## src/rtl/mrt_iter_ctrl_if.sv

```systemverilog
// Handshake bundle between the minroot iteration sequencer and its host/engine.
// master drives job control and engine-done; slave is the sequencer itself.
interface mrt_iter_ctrl_if #(
    parameter int ITER_BITS  = 64,
    parameter int CHKPT_BITS = 16
);
    // job / engine inputs to the sequencer
    logic                  start_i;
    logic [ITER_BITS-1:0]  starting_iter_i;
    logic [ITER_BITS-1:0]  target_iter_i;
    logic [CHKPT_BITS-1:0] chkpt_interval_i;
    logic                  stop_i;
    logic                  eng_done_i;

    // sequencer outputs
    logic                  eng_start_o;
    logic                  eng_sel_feedback_o;
    logic [ITER_BITS-1:0]  eng_iter_o;
    logic [ITER_BITS-1:0]  iter_o;
    logic                  busy_o;
    logic                  done_o;
    logic                  stopped_o;
    logic                  chkpt_valid_o;
    logic                  error_o;

    modport master (
        output start_i, starting_iter_i, target_iter_i, chkpt_interval_i,
               stop_i, eng_done_i,
        input  eng_start_o, eng_sel_feedback_o, eng_iter_o, iter_o, busy_o,
               done_o, stopped_o, chkpt_valid_o, error_o
    );

    modport slave (
        input  start_i, starting_iter_i, target_iter_i, chkpt_interval_i,
               stop_i, eng_done_i,
        output eng_start_o, eng_sel_feedback_o, eng_iter_o, iter_o, busy_o,
               done_o, stopped_o, chkpt_valid_o, error_o
    );
endinterface

```

## src/rtl/mrt_iter_ctrl.sv

```systemverilog
// Iteration sequencer for the minroot engine: launches one engine run per
// iteration, steers the engine input mux (external load vs feedback), counts
// completed iterations, strobes checkpoints, honours graceful stop and flags a
// hung engine with a watchdog. All outputs are registered.
module mrt_iter_ctrl #(
    parameter int ITER_BITS    = 64,
    parameter int CHKPT_BITS   = 16,
    parameter int TIMEOUT_BITS = 16
) (
    input  logic            clk,
    input  logic            reset,
    mrt_iter_ctrl_if.slave  bus
);
    typedef enum logic [2:0] {
        S_IDLE,
        S_LAUNCH,
        S_WAIT,
        S_DONE,
        S_ERROR
    } state_t;

    localparam logic [ITER_BITS-1:0]    ITER_ONE  = {{(ITER_BITS-1){1'b0}}, 1'b1};
    localparam logic [CHKPT_BITS-1:0]   CHKPT_ONE = {{(CHKPT_BITS-1){1'b0}}, 1'b1};
    localparam logic [TIMEOUT_BITS-1:0] WDOG_ONE  = {{(TIMEOUT_BITS-1){1'b0}}, 1'b1};
    // Watchdog value seen during the last permitted WAIT cycle; the count would
    // reach all-ones at the end of it.
    localparam logic [TIMEOUT_BITS-1:0] WDOG_LAST = {{(TIMEOUT_BITS-1){1'b1}}, 1'b0};

    state_t                  r_state;
    logic [ITER_BITS-1:0]    r_iter;
    logic [ITER_BITS-1:0]    r_target;
    logic [ITER_BITS-1:0]    r_eng_iter;
    logic [CHKPT_BITS-1:0]   r_interval;
    logic [CHKPT_BITS-1:0]   r_chkpt_cnt;
    logic [TIMEOUT_BITS-1:0] r_wdog;
    logic                    r_stop_pend;
    logic                    r_eng_start;
    logic                    r_sel_fb;
    logic                    r_busy;
    logic                    r_done;
    logic                    r_stopped;
    logic                    r_chkpt_valid;
    logic                    r_error;

    logic [ITER_BITS-1:0]    w_iter_inc;
    logic [CHKPT_BITS-1:0]   w_chkpt_inc;
    logic                    w_chkpt_hit;
    logic                    w_job_empty;

    // Increment wraps naturally; completion is an equality compare.
    assign w_iter_inc  = r_iter + ITER_ONE;
    assign w_chkpt_inc = r_chkpt_cnt + CHKPT_ONE;
    assign w_chkpt_hit = (r_interval != '0) && (w_chkpt_inc == r_interval);
    assign w_job_empty = (bus.target_iter_i <= bus.starting_iter_i);

    // Sequencer FSM: state, counters and every output register in one place.
    // Outputs that describe the LAUNCH cycle (start pulse, mux select, engine
    // iteration) are set on the transition into LAUNCH so they coincide with
    // it. The mux select is 0 only for a launch coming straight from a job
    // start (the first iteration) and 1 for every launch coming from WAIT.
    always_ff @(posedge clk) begin
        if (reset) begin
            r_state       <= S_IDLE;
            r_iter        <= '0;
            r_target      <= '0;
            r_eng_iter    <= '0;
            r_interval    <= '0;
            r_chkpt_cnt   <= '0;
            r_wdog        <= '0;
            r_stop_pend   <= 1'b0;
            r_eng_start   <= 1'b0;
            r_sel_fb      <= 1'b0;
            r_busy        <= 1'b0;
            r_done        <= 1'b0;
            r_stopped     <= 1'b0;
            r_chkpt_valid <= 1'b0;
            r_error       <= 1'b0;
        end else begin
            r_eng_start   <= 1'b0;
            r_done        <= 1'b0;
            r_chkpt_valid <= 1'b0;

            case (r_state)
                S_IDLE, S_ERROR: begin
                    if (bus.start_i) begin
                        r_target    <= bus.target_iter_i;
                        r_interval  <= bus.chkpt_interval_i;
                        r_iter      <= bus.starting_iter_i;
                        r_stopped   <= 1'b0;
                        r_error     <= 1'b0;
                        r_stop_pend <= 1'b0;
                        r_chkpt_cnt <= '0;
                        r_busy      <= 1'b1;
                        if (w_job_empty) begin
                            r_state <= S_DONE;
                            r_done  <= 1'b1;
                        end else begin
                            r_state     <= S_LAUNCH;
                            r_eng_start <= 1'b1;
                            r_sel_fb    <= 1'b0;
                            r_eng_iter  <= bus.starting_iter_i;
                        end
                    end
                end

                S_LAUNCH: begin
                    r_wdog  <= '0;
                    r_state <= S_WAIT;
                    if (bus.stop_i) begin
                        r_stop_pend <= 1'b1;
                    end
                end

                S_WAIT: begin
                    r_wdog <= r_wdog + WDOG_ONE;
                    if (bus.stop_i) begin
                        r_stop_pend <= 1'b1;
                    end
                    if (bus.eng_done_i) begin
                        r_iter <= w_iter_inc;
                        if (r_interval != '0) begin
                            if (w_chkpt_hit) begin
                                r_chkpt_valid <= 1'b1;
                                r_chkpt_cnt   <= '0;
                            end else begin
                                r_chkpt_cnt <= w_chkpt_inc;
                            end
                        end
                        if (w_iter_inc == r_target) begin
                            r_state <= S_DONE;
                            r_done  <= 1'b1;
                        end else if (r_stop_pend || bus.stop_i) begin
                            r_state   <= S_DONE;
                            r_done    <= 1'b1;
                            r_stopped <= 1'b1;
                        end else begin
                            r_state     <= S_LAUNCH;
                            r_eng_start <= 1'b1;
                            r_sel_fb    <= 1'b1;
                            r_eng_iter  <= w_iter_inc;
                        end
                    end else if (r_wdog == WDOG_LAST) begin
                        r_state <= S_ERROR;
                        r_error <= 1'b1;
                        r_busy  <= 1'b0;
                    end
                end

                S_DONE: begin
                    r_state <= S_IDLE;
                    r_busy  <= 1'b0;
                end

                default: begin
                    r_state <= S_IDLE;
                    r_busy  <= 1'b0;
                end
            endcase
        end
    end

    assign bus.eng_start_o        = r_eng_start;
    assign bus.eng_sel_feedback_o = r_sel_fb;
    assign bus.eng_iter_o         = r_eng_iter;
    assign bus.iter_o             = r_iter;
    assign bus.busy_o             = r_busy;
    assign bus.done_o             = r_done;
    assign bus.stopped_o          = r_stopped;
    assign bus.chkpt_valid_o      = r_chkpt_valid;
    assign bus.error_o            = r_error;
endmodule

```

## src/flat_wrapper.sv

```systemverilog
// flat-port wrapper written by rule: the top's interface ports become plain ports
module mrt_iter_ctrl_flat 
#(
    parameter int ITER_BITS    = 64,
    parameter int CHKPT_BITS   = 16,
    parameter int TIMEOUT_BITS = 16
)
  (clk, reset, bus_start_i, bus_starting_iter_i, bus_target_iter_i, bus_chkpt_interval_i, bus_stop_i, bus_eng_done_i, bus_eng_start_o, bus_eng_sel_feedback_o, bus_eng_iter_o, bus_iter_o, bus_busy_o, bus_done_o, bus_stopped_o, bus_chkpt_valid_o, bus_error_o);
  mrt_iter_ctrl_if #(.ITER_BITS(ITER_BITS), .CHKPT_BITS(CHKPT_BITS)) bus_i ();
  input  logic clk;
  input  logic reset;
  input wire logic [$bits(bus_i.start_i)-1:0] bus_start_i;
  input wire logic [$bits(bus_i.starting_iter_i)-1:0] bus_starting_iter_i;
  input wire logic [$bits(bus_i.target_iter_i)-1:0] bus_target_iter_i;
  input wire logic [$bits(bus_i.chkpt_interval_i)-1:0] bus_chkpt_interval_i;
  input wire logic [$bits(bus_i.stop_i)-1:0] bus_stop_i;
  input wire logic [$bits(bus_i.eng_done_i)-1:0] bus_eng_done_i;
  output wire logic [$bits(bus_i.eng_start_o)-1:0] bus_eng_start_o;
  output wire logic [$bits(bus_i.eng_sel_feedback_o)-1:0] bus_eng_sel_feedback_o;
  output wire logic [$bits(bus_i.eng_iter_o)-1:0] bus_eng_iter_o;
  output wire logic [$bits(bus_i.iter_o)-1:0] bus_iter_o;
  output wire logic [$bits(bus_i.busy_o)-1:0] bus_busy_o;
  output wire logic [$bits(bus_i.done_o)-1:0] bus_done_o;
  output wire logic [$bits(bus_i.stopped_o)-1:0] bus_stopped_o;
  output wire logic [$bits(bus_i.chkpt_valid_o)-1:0] bus_chkpt_valid_o;
  output wire logic [$bits(bus_i.error_o)-1:0] bus_error_o;
  assign bus_i.start_i = bus_start_i;
  assign bus_i.starting_iter_i = bus_starting_iter_i;
  assign bus_i.target_iter_i = bus_target_iter_i;
  assign bus_i.chkpt_interval_i = bus_chkpt_interval_i;
  assign bus_i.stop_i = bus_stop_i;
  assign bus_i.eng_done_i = bus_eng_done_i;
  assign bus_eng_start_o = bus_i.eng_start_o;
  assign bus_eng_sel_feedback_o = bus_i.eng_sel_feedback_o;
  assign bus_eng_iter_o = bus_i.eng_iter_o;
  assign bus_iter_o = bus_i.iter_o;
  assign bus_busy_o = bus_i.busy_o;
  assign bus_done_o = bus_i.done_o;
  assign bus_stopped_o = bus_i.stopped_o;
  assign bus_chkpt_valid_o = bus_i.chkpt_valid_o;
  assign bus_error_o = bus_i.error_o;
  mrt_iter_ctrl #(.ITER_BITS(ITER_BITS), .CHKPT_BITS(CHKPT_BITS), .TIMEOUT_BITS(TIMEOUT_BITS)) u_core (.clk(clk), .reset(reset), .bus(bus_i));
endmodule
```

## config.mk

```make
export PLATFORM = ihp-sg13g2
export DESIGN_NAME = mrt_iter_ctrl_flat
export DESIGN_NICKNAME = d
export VERILOG_FILES = /design/src/rtl/mrt_iter_ctrl_if.sv /design/src/rtl/mrt_iter_ctrl.sv /design/src/flat_wrapper.sv
export SDC_FILE = /design/constraint.sdc
export NUM_CORES = 1
export LEC_CHECK = 0
export BUFFER_PORTS_ARGS = -buffer_cell sg13g2_buf_2
export CORE_UTILIZATION = 35
export CTS_CLUSTER_DIAMETER = 100
export DETAILED_ROUTE_END_ITERATION = 10
export PLACE_DENSITY = 0.57
export SLEW_MARGIN = 5
export SYNTH_ARGS = -nofsm -noshare
export SYNTH_HDL_FRONTEND = slang
export SYNTH_SLANG_ARGS = --single-unit
```

## constraint.sdc

```tcl
create_clock -name clk -period 7.3 [get_ports clk]
set_input_delay 0.73 -clock clk [delete_from_list [all_inputs] [get_ports clk]]
set_output_delay 0.73 -clock clk [all_outputs]
set_load 0.03 [all_outputs]
```

# After elaboration in Yosys (flattened, before gate mapping)
# Index checks and enable logic that the tools add are counted.
[totals]
reg_bits = 251
input_bits = 149
output_inout_bits = 135
wordCells = 114
[classes]
n_addsub = 3
order_cmp = 1
eq_ne = 17
n_mux = 55
n_bitwise = 4
n_reduce_logical = 19
[ops]
columns = ["op", "n"]
rows = [
  ["64-bit 2-to-1 mux", 7],
  ["64-bit one-hot mux with 2 select lines", 2],
  ["64-bit by 1-bit adder with 64-bit output, second input constant", 1],
  ["64-bit == test", 1],
  ["64-bit <= comparator", 1],
  ["16-bit 2-to-1 mux", 4],
  ["16-bit one-hot mux with 2 select lines", 2],
  ["16-bit by 1-bit adder with 16-bit output, second input constant", 2],
  ["1-bit 2-to-1 mux", 26],
  ["16-bit == test", 1],
  ["16-bit == test, second input constant", 1],
  ["16-bit nonzero test", 1],
  ["3-bit 2-to-1 mux", 4],
  ["2-bit != test, second input constant", 6],
  ["1-bit one-hot mux with 2 select lines", 6],
  ["4-bit AND reduction", 3],
  ["3-bit one-hot mux with 3 select lines", 1],
  ["2-bit by 1-bit != test with 1-bit output, second input constant", 4],
  ["3-bit AND reduction", 2],
  ["6-bit AND reduction", 1],
  ["2-bit nonzero test", 3],
  ["5-bit AND reduction", 1],
  ["2-bit 2-to-1 mux", 2],
  ["1-bit NOT", 4],
  ["other kinds (11)", 13],
]

# Logic depth before layout (Yosys ltp)
# Gate-level depths: netlist of the first run.
[depth]
word_depth = 7
mapped_depth = 18
ltp_nobuf = 10

# Worst setup path after synthesis of the first run
# No wires, ideal clock.
[synth_timing]
path_kind = "input to register"
start = "input bus_target_iter_i[30]"
end = "register u_core.r_sel_fb (netlist: u_core.bus.eng_sel_feedback_o)"
setup_ns = 0.138
arrival_time_ns = 2.452
t_required_ns = 7.162
path_slack_ns = 4.710
path_stages = 14
path_buffers = 4
cell_sequence = "buf_1 > xor2_1 > nor4_1 > nand4_1 > or4_1 > or4_1 > and4_1 > a21oi_1 > or2_1 > a22oi_1 > buf_4 > buf_16 > buf_16 > a221oi_1"
[synth_between]
elab_chain_cells = 3
[synth_lines]
columns = ["element", "line_no", "source"]
rows = [
  ["start, declared", "flat_wrapper.sv:14", "input wire logic [$bits(bus_i.target_iter_i)-1:0] bus_target_iter_i;"],
  ["64-bit <= comparator", "mrt_iter_ctrl.sv:54", "assign w_job_empty = (bus.target_iter_i <= bus.starting_iter_i);"],
  ["2-bit != test (no source line)", "n/a", ""],
  ["6-bit AND reduction (no source line)", "n/a", ""],
  ["end signal, assigned", "mrt_iter_ctrl.sv:72", "r_sel_fb <= 1'b0;"],
  ["end signal, assigned", "mrt_iter_ctrl.sv:100", "r_sel_fb <= 1'b0;"],
  ["end signal, assigned", "mrt_iter_ctrl.sv:139", "r_sel_fb <= 1'b1;"],
  ["end, declared", "mrt_iter_ctrl.sv:38", "logic r_sel_fb;"],
]
# Every way passes these cells.
# A chain may end at the register's enable or synchronous reset.

# Final worst setup path of the first run
[layout_timing]
start = "register u_core.r_iter[12] (netlist: u_core.bus.iter_o[12])"
end = "register u_core.r_eng_iter[10] (netlist: u_core.bus.eng_iter_o[10])"
[layout_between]
elab_chain_cells = 4
[layout_lines]
columns = ["element", "line_no", "source"]
rows = [
  ["start, declared", "mrt_iter_ctrl.sv:30", "logic [ITER_BITS-1:0] r_iter;"],
  ["start signal, assigned", "mrt_iter_ctrl.sv:88", "r_iter <= bus.starting_iter_i;"],
  ["start signal, assigned", "mrt_iter_ctrl.sv:120", "r_iter <= w_iter_inc;"],
  ["64-bit by 1-bit adder with 64-bit output", "mrt_iter_ctrl.sv:51", "assign w_iter_inc = r_iter + ITER_ONE;"],
  ["64-bit == test", "mrt_iter_ctrl.sv:129", "if (w_iter_inc == r_target) begin"],
  ["2-bit != test (no source line)", "n/a", ""],
  ["6-bit AND reduction (no source line)", "n/a", ""],
  ["end signal, assigned", "mrt_iter_ctrl.sv:101", "r_eng_iter <= bus.starting_iter_i;"],
  ["end signal, assigned", "mrt_iter_ctrl.sv:140", "r_eng_iter <= w_iter_inc;"],
  ["end, declared", "mrt_iter_ctrl.sv:32", "logic [ITER_BITS-1:0] r_eng_iter;"],
]
# Every way passes these cells.

==> results by group, run 1 <==
Run status
  – Outcome: completed

CTS
  – Clock Tree Root: buf_16
  – CTS buffer count: 42
  – CTS tree: done
  – CTS Hold Bufs: 0
  – Post-CTS resize count: 0
  – Clock slew at reported path FFs: ~0.020 ns
  – H-tree levels: 3
  – Postcts setup bufs: 0
  – TritonCTS Sinks: 251
  – Worst-Skew Late Latency: between 0.2 and 0.3 ns
  – CTS Buffer Depth: 3

Critical path
  – Register-to-register setup slack: a little under 3 ns
  – Critical path fanouts, max: 8
  – Worst r2r src: u_core.bus.iter_o[12]$_SDFFE_PP0P_
  – Worst R2R Path Depth: 14
  – Worst path required time: about 7.5 ns
  – Slowest stage delay, CP: approximately 0.56 ns
  – CP max stage cell: nand4_1
  – Cell Chain, Critical Path: nand4_1 -> nor4_2 -> buf_1 -> nand4_1 -> xnor2_1 -> a221oi_1 -> nand4_1 -> nor4_1 -> nand4_1 -> a22oi_1 -> buf_1 -> buf_1 -> buf_1 -> mux2_1
  – WS Path Type: register to register
  – WP data arrival: 4.47 ns
  – CP endpoint kind: register
  – Type of origin of the critical path: register
  – R2r endpoint: u_core.bus.eng_iter_o[10]$_SDFFE_PP0P_

Global route
  – Initial antenna violation count: 0
  – Gr ovfl total: 0
  – Total global routing track utilization: 0.0987
  – Largest net degree at the start of global routing: 9
  – Vias in the first global route: between 15000 and 20000
  – First-pass GRT wire length: approximately 130000 um

STA
  – Final Hold Viols: 0
  – Min cycle time layout: around 4.3 ns
  – Fmax: around 230 MHz
  – Final Slew Violations: 0
  – Rel. slew slack: 0.738
  – Max-fanout violation count: 0
  – Post-Route Setup TNS: 0 ns
  – Final critical-path share of the clock period: 0.592
  – Skew final: approximately 0.013 ns
  – Worst Tran Pin Value: between 0.6 and 0.7 ns
  – Final setup vio count: 0
  – RSZ-0062 raised after global routing: no

Logic synthesis
  – Synth area leaders: dfrbpq_1, nand2_1, a21oi_1
  – Distinct cells, synth: 34
  – Netlist Area Pre-Place: roughly 33000 um2
  – Synth cell count leaders: nand2_1, dfrbpq_1, a21oi_1
  – Leading area contributor after synthesis: dfrbpq_1
  – Flops & latches, synth: 251
  – Synth Flop Type: dfrbpq_1
  – Count leader, synth: nand2_1
  – Syn avg cell area: around 14 um2
  – Mapped Cells: around 2400
  – Sequential area share after synthesis: 0.368
  – Warnings from Yosys: 1
  – Area share of the largest cell type after synthesis: 0.368

Layout
  – Net count of the finished layout: about 3100
  – Share of layout cells above drive strength 1: 0.120
  – N_diodes: 0
  – Final core occ: 0.410
  – Layout area overhead: 15.8%

Worst hold path
  – Hold wc startpoint: u_core.r_stop_pend$_SDFFE_PP0P_
  – Worst Hold Depth: 2
  – WHS Endpoint: u_core.r_stop_pend$_SDFFE_PP0P_
  – Hold crit path type: register to register

Die
  – Tap cell count: 0
  – Die height: around 340 um
  – Total core area: between 90000 and 100000 um2
  – Floorplan row count: 81
  – Top-level I/O count: ~280
  – Initial core utilization: 0.354
  – Die X-Extent: 344 um
  – Full die area: ~120000 um2

Route
  – Metal4 wire length: about 3100 um
  – Final WL: between 90000 and 100000 um
  – First drt pass iteration count: 5
  – Per-cell routed wire length: roughly 31 um
  – WL Metal2: 45900 um
  – Antenna-violating nets left: 0
  – Initial DRC count: 945
  – Vias: approximately 18000
  – Metal3 wire length: around 43000 um
  – Via density: a little over 6
  – Drc violations: 0

Power
  – LEAKAGE: 3640 nW
  – Worst VDD drop: 0.00162 V
  – Power Density: 111 nW/um2

Run
  – Max capacitance violation total: 0

Placement
  – # port buffers: approximately 280
  – Hpwl dp: 77100 um
  – GP Congestion: approximately 0.56
layer usage:
layer,track usage,part of all wire
Metal3,0.166,0.46
Metal4,0.00289,0.034
Metal5,0,0.0016
Metal2,0.231,0.50
kinds of logic (layout without fill, tap and decap cells):
kind of cell / count (synthesis) / in the layout / share of synthesized area
XOR/XNOR: 140 / 140 / 0.0607
other: 1 / 251 / 0.000217
buffers and inverters: 369 / 605 / 0.0956
flip-flops: 251 / 251 / 0.368
AO/OA/AOI/OAI: 449 / 449 / 0.129
multiplexers: 82 / 82 / 0.0445
AND/OR/NAND/NOR: 1144 / 1144 / 0.302
final cells by class:
class | instances | area (um2)
timing repair buffer | 471 | 3930
clock buffer | 51 | 2270
inverter | 79 | 430
sequential | 251 | 12300
clock inverter | 4 | 27.2
fill | 6053 | 55800
multi-input combinational | 1815 | 18000
tie | 251 | 1820
power breakdown:
part / internal [mW] / total, mW / switching, mW
Sequential: 2.00 / 2.08 / 0.0728
Combinational: 0.283 / 0.754 / 0.471
Clock: 0.998 / 1.48 / 0.482
Total: 3.28 / 4.31 / 1.03
worst max-delay path: cells and delay by family (launching register included):
| family | cells | cell delay, ns |
|---|---|---|
| buf+inv | 4 | 1.15 |
| simple gates | 6 | 1.93 |
| mux | 1 | 0.22 |
| xor+xnor | 1 | 0.18 |
| flops | 1 | 0.28 |
| compound gates | 2 | 0.42 |
stage by stage:
| stage | hold WS, ns | power (mW) | instance area [um2] | instances | setup WS (ns) |
|---|---|---|---|---|---|
| finish | 0.288 | 4.31 | 38700 | 2922 | 2.98 |
| global route | 0.312 | 4.46 | 38700 | 2922 | 2.59 |
| CTS | 0.285 | 4.32 | 38700 | 2922 | 2.97 |
| detailed placement | 0.275 | 2.84 | 36400 | 2867 | 3.00 |
| global placement | 0.269 | 2.83 | 36400 | 2867 | 3.14 |
| floorplan | 0.260 | 2.59 | 35300 | 2686 | 4.71 |
flip-flops by register name, indices dropped and copies added, names as in the netlist, 3 cells and up:
name	flops
u_core.r_target	64
u_core.bus.iter_o	64
u_core.r_state	3
u_core.bus.eng_iter_o	64
u_core.r_interval	16
u_core.r_chkpt_cnt	16
u_core.r_wdog	16
layout by cell type, fill, tap and decap left out, drive strengths merged, types with 39 or more instances in the layout:
master,netlist,layout
tiehi,1,251
nand2,324,324
mux2,82,82
a21oi,235,235
nand4,68,68
and2,39,39
o21ai,144,144
nor4,57,57
dfrbpq,251,251
xnor2,79,79
inv,79,83
buf,290,522
nand2b,68,68
nor2,222,222
xor2,61,61
nor2b,164,164
nor3,59,59
nand3,47,47
worst max path at each step:
stage | start | to | slack [ns] | depth (start not counted)
2_1_floorplan | bus_target_iter_i[30] | u_core.bus.eng_sel_feedback_o$_SDFFE_PP0P_ | 4.71 | 14
3_3_place_gp | u_core.bus.iter_o[11]$_SDFFE_PP0P_ | u_core.bus.eng_iter_o[14]$_SDFFE_PP0P_ | 3.14 | 14
3_5_place_dp | u_core.bus.iter_o[12]$_SDFFE_PP0P_ | u_core.bus.eng_iter_o[15]$_SDFFE_PP0P_ | 3.00 | 14
4_1_cts | u_core.bus.iter_o[12]$_SDFFE_PP0P_ | u_core.bus.eng_iter_o[10]$_SDFFE_PP0P_ | 2.97 | 14
5_1_grt | u_core.bus.iter_o[12]$_SDFFE_PP0P_ | u_core.bus.eng_iter_o[11]$_SDFFE_PP0P_ | 2.59 | 14
6_report | u_core.bus.iter_o[12]$_SDFFE_PP0P_ | u_core.bus.eng_iter_o[10]$_SDFFE_PP0P_ | 2.98 | 14
Power figures use the tool's default switching activity.
==> inputs of run 2 (changes only) <==
--- a/config.mk
+++ b/config.mk
@@ -5,11 +5,12 @@
 export SDC_FILE = /design/constraint.sdc
 export NUM_CORES = 1
 export LEC_CHECK = 0
+export ABC_AREA = 1
 export BUFFER_PORTS_ARGS = -buffer_cell sg13g2_buf_2
 export CORE_UTILIZATION = 35
 export CTS_CLUSTER_DIAMETER = 100
 export DETAILED_ROUTE_END_ITERATION = 10
-export PLACE_DENSITY = 0.57
+export PLACE_DENSITY = 0.58
 export SLEW_MARGIN = 5
 export SYNTH_ARGS = -nofsm -noshare
 export SYNTH_HDL_FRONTEND = slang
==> constraint.sdc (replaced) <==
create_clock -name clk -period 4 [get_ports clk]
set_input_delay 0.4 -clock clk [delete_from_list [all_inputs] [get_ports clk]]
set_output_delay 0.4 -clock clk [all_outputs]
set_load 0.03 [all_outputs]
==> run 2 against run 1 <==
Effect of this change:
- die area shrank 9.4%
- hold slack gained 0.00055 ns
- wire length shrank 17%
- combinational power grew to 3.0 times the previous value
- critical endpoint is now u_core.bus.eng_iter_o[3]$_SDFFE_PP0P_
- setup slack lost 4.2 ns
- sequential share of layout area grew 0.68 points
- register-to-register slack lost 4.2 ns
- the flow now finishes with violations (negative setup slack)
- clock power grew 56%
- critical path depth grew 31
==> results by group, run 2 <==
Route
  – Per-cell routed wire length: 25.2 um (was 31.4 um)
  – Initial DRC count: 804 (was 945)
  – Final WL: 76200 um (was 91800 um)
  – Metal3 wire length: 34300 um (was 42600 um)
  – First drt pass iteration count: 5 (unchanged)
  – WL Metal2: 38900 um (was 45900 um)
  – Antenna-violating nets left: 0 (unchanged)
  – Via density: 5.41 (was 6.05)
  – Metal4 wire length: 2950 um (was 3090 um)
  – Drc violations: 0 (unchanged)
  – Vias: 16300 (was 17700)

Logic synthesis
  – Area share of the largest cell type after synthesis: 0.410 (was 0.368)
  – Count leader, synth: nand2_1 (unchanged)
  – Warnings from Yosys: 1 (unchanged)
  – Synth cell count leaders: nand2_1, inv_1, dfrbpq_1 (was nand2_1, dfrbpq_1, a21oi_1)
  – Leading area contributor after synthesis: dfrbpq_1 (unchanged)
  – Synth area leaders: dfrbpq_1, nand2_1, o21ai_1 (was dfrbpq_1, nand2_1, a21oi_1)
  – Mapped Cells: 2205 (was 2436)
  – Flops & latches, synth: 251 (unchanged)
  – Sequential area share after synthesis: 0.410 (was 0.368)
  – Syn avg cell area: 13.6 um2 (was 13.7 um2)
  – Distinct cells, synth: 33 (was 34)
  – Synth Flop Type: dfrbpq_1 (unchanged)
  – Netlist Area Pre-Place: 30000 um2 (was 33500 um2)

STA
  – Skew final: 0.00993 ns (was 0.0135 ns)
  – Final setup vio count: 82 (was 0)
  – Final Slew Violations: 0 (unchanged)
  – Final Hold Viols: 0 (unchanged)
  – Worst Tran Pin Value: 0.551 ns (was 0.656 ns)
  – RSZ-0062 raised after global routing: yes (was no)
  – Max-fanout violation count: 0 (unchanged)
  – Rel. slew slack: 0.780 (was 0.738)
  – Final critical-path share of the clock period: 1.32 (was 0.592)
  – Setup ws final: -1.27 ns (was 2.98 ns)
  – Fmax: 190 MHz (was 231 MHz)
  – Min cycle time layout: 5.27 ns (was 4.32 ns)

Die
  – Die height: 328 um (was 344 um)
  – Initial core utilization: 0.352 (was 0.354)
  – Tap cell count: 0 (unchanged)
  – Top-level I/O count: 284 (unchanged)
  – Full die area: 107000 um2 (was 118000 um2)
  – Total core area: 85100 um2 (was 94500 um2)
  – Die X-Extent: 328 um (was 344 um)
  – Floorplan row count: 77 (was 81)

Power
  – LEAKAGE: 3130 nW (was 3640 nW)
  – Sw Share: 0.277 (was 0.238)
  – Power Internal: 6.28 mW (was 3.28 mW)
  – Fraction of power consumed by the clock network: 0.266 (was 0.344)
  – Combinational share of power: 0.260 (was 0.175)
  – Worst VDD drop: 0.00667 V (was 0.00162 V)
  – Power Density: 229 nW/um2 (was 111 nW/um2)
  – Sequential power share: 0.474 (was 0.481)
  – Net Sw Power: 2.41 mW (was 1.03 mW)

CTS
  – H-tree levels: 3 (unchanged)
  – CTS buffer count: 41 (was 42)
  – Worst-Skew Late Latency: 0.27 ns (was 0.28 ns)
  – Clock slew at reported path FFs: 0.03 ns (was 0.02 ns)
  – CTS Hold Bufs: 0 (unchanged)
  – CTS Buffer Depth: 3 (unchanged)
  – CTS tree: done (unchanged)
  – Clock Tree Root: buf_16 (unchanged)
  – TritonCTS Sinks: 251 (unchanged)

Run
  – Max capacitance violation total: 0 (unchanged)

Placement
  – GP Congestion: 0.540 (was 0.559)
  – Post-Place Cells: 2935 (was 2867)
  – # port buffers: 283 (unchanged)
  – Placed cell areas: 35100 um2 (was 36400 um2)
  – Worst slack, placed: -1.70 ns (was 3.00 ns)
  – Hpwl dp: 63300 um (was 77100 um)

Critical path
  – Critical path buffer and inverter count: 11 (was 4)
  – Worst R2R Path Depth: 45 (was 14)
  – Crit path depth: 45 (was 14)
  – Type of origin of the critical path: register (unchanged)
  – R2r endpoint: u_core.bus.eng_iter_o[3]$_SDFFE_PP0P_ (was u_core.bus.eng_iter_o[10]$_SDFFE_PP0P_)
  – CP startpoint: u_core.bus.iter_o[2]$_SDFFE_PP0P_ (was u_core.bus.iter_o[12]$_SDFFE_PP0P_)
  – Critical path fanouts, max: 7 (was 8)
  – CP dominant cell by count: nor3_2
  – CP Capture Point: u_core.bus.eng_iter_o[3]$_SDFFE_PP0P_ (was u_core.bus.eng_iter_o[10]$_SDFFE_PP0P_)
  – Worst path required time: 4.14 ns (was 7.45 ns)
  – Worst r2r src: u_core.bus.iter_o[2]$_SDFFE_PP0P_ (was u_core.bus.iter_o[12]$_SDFFE_PP0P_)
  – CP max stage cell: nand4_1 (unchanged)
  – Register-to-register setup slack: -1.27 ns (was 2.98 ns)
  – WP data arrival: 5.41 ns (was 4.47 ns)
  – Slowest stage delay, CP: 0.19 ns (was 0.56 ns)
  – CP endpoint kind: register (unchanged)
  – WS Path Type: register to register (unchanged)
  – Kind of cell adding the most delay to the critical path: simple AND/OR/NAND/NOR gates (unchanged)

Layout
  – Share of layout cells above drive strength 1: 0.194 (was 0.120)
  – Non-filler instance count after layout: 3018 (was 2922)
  – Most common cell after layout, fill and taps aside: nand2_1 (unchanged)
  – N_diodes: 0 (unchanged)
  – Final Cell Area: 37900 um2 (was 38700 um2)
  – Fillers: 5370 (was 6053)
  – Layout area overhead: 26.5% (was 15.8%)
  – Highest-count cells in the layout ignoring fill and taps: nand2_1, buf_1, buf_2 (was nand2_1, buf_2, dfrbpq_1, tiehi, a21oi_1)
  – Final core occ: 0.446 (was 0.410)
  – Net count of the finished layout: 3167 (was 3060)

Global route
  – Gr ovfl total: 0 (unchanged)
  – Vias in the first global route: 16300 (was 17900)
  – Total global routing track utilization: 0.0911 (was 0.0987)
  – First-pass GRT wire length: 114000 um (was 134000 um)
  – Largest net degree at the start of global routing: 9 (unchanged)
  – Initial antenna violation count: 0 (unchanged)

Run status
  – Outcome: finished, violations left (was completed)
  – Failing checks: negative setup slack

Worst hold path
  – Worst Hold Depth: 1 (was 2)
  – Hold crit path type: register to register (unchanged)
## run 2: cell count changes after synthesis, moves of 39 or more
| cell | delta |
|---|---|
| nor2b_2 | +49 |
| nand2_2 | +82 |
| xor2_1 | -51 |
| a21oi_1 | -40 |
| nor2b_1 | -138 |
| nor2_1 | -125 |
| nand2_1 | +40 |
| inv_1 | +221 |
| buf_2 | -39 |
| buf_1 | -112 |
| o21ai_1 | +92 |
| nand3_1 | +127 |
| nand2b_1 | -48 |
| mux2_1 | -82 |
## run 2: power by group through the flow
stage / clock network, mW / registers [mW] / logic, mW
3_5_place_dp: 0 / 4.14 / 2.19
6_report: 2.31 / 4.12 / 2.26
2_1_floorplan: 0 / 4.32 / 1.34
3_3_place_gp: 0 / 4.14 / 2.16
5_1_grt: 2.44 / 4.16 / 2.51
4_1_cts: 2.34 / 4.12 / 2.24
## run 2: stage by stage
stage | TNS [ns] | hold WS (ns) | total power, mW
6_report | -89.90 | 0.289 | 8.69
5_1_grt | -133.49 | 0.296 | 9.10
4_1_cts | -90.55 | 0.285 | 8.69
3_5_place_dp | -112.66 | 0.281 | 6.33
3_3_place_gp | -97.12 | 0.278 | 6.30
2_1_floorplan | -77.93 | 0.261 | 5.66
## run 2: area by class of cell
| cell class | count | area [um2] | area share |
|---|---|---|---|
| Inverter | 307 | 1710 | 0.0451 |
| Timing Repair Buffer | 675 | 6230 | 0.164 |
| Clock buffer | 41 | 1860 | 0.0490 |
| Sequential cell | 251 | 12300 | 0.324 |
| Multi-Input combinational cell | 1491 | 14000 | 0.369 |
| Clock inverter | 2 | 16.3 | 0.000431 |
| Tie cell | 251 | 1820 | 0.0480 |
## run 2: cell families after synthesis
group | share of synthesized area
xor+xnor | 0.0329
flops | 0.410
compound gates | 0.148
buf+inv | 0.130
simple gates | 0.279
other cells | 0.000242
## run 2: timing repair
action | 4_1_cts | 5_1_grt
endpoints found under the setup margin | 86 | 90
pin swaps | 5 | 15
gates resized for setup | 40 | 50
setup buffers | 36 | 15
## run 2: worst reg2reg max path, delay by kind of cell (launching register included)
kind,cells,stage delay (ns)
DFF,1,0.18
and+or+nand+nor,32,3.48
xor gates and xnor gates,2,0.29
buffers and inverters,11,1.21
## run 2: worst min-delay path by stage
stage / from / to
floorplan: u_core.r_wdog[15]$_SDFFE_PP0P_ / u_core.r_wdog[15]$_SDFFE_PP0P_
global placement: u_core.bus.stopped_o$_SDFFE_PP0P_ / u_core.bus.stopped_o$_SDFFE_PP0P_
detailed placement: u_core.r_wdog[15]$_SDFFE_PP0P_ / u_core.r_wdog[15]$_SDFFE_PP0P_
CTS: bus_target_iter_i[9] / u_core.r_target[9]$_SDFFE_PP0P_
global route: bus_target_iter_i[9] / u_core.r_target[9]$_SDFFE_PP0P_
finish: u_core.r_wdog[15]$_SDFFE_PP0P_ / u_core.r_wdog[15]$_SDFFE_PP0P_
## run 2: per-layer routing
metal	vias up	track usage	part of all wire
Metal5	-	0	0.000066
Metal4	4	0.00474	0.039
Metal3	398	0.149	0.45
Metal2	7186	0.217	0.51
Metal1	8741	-	-
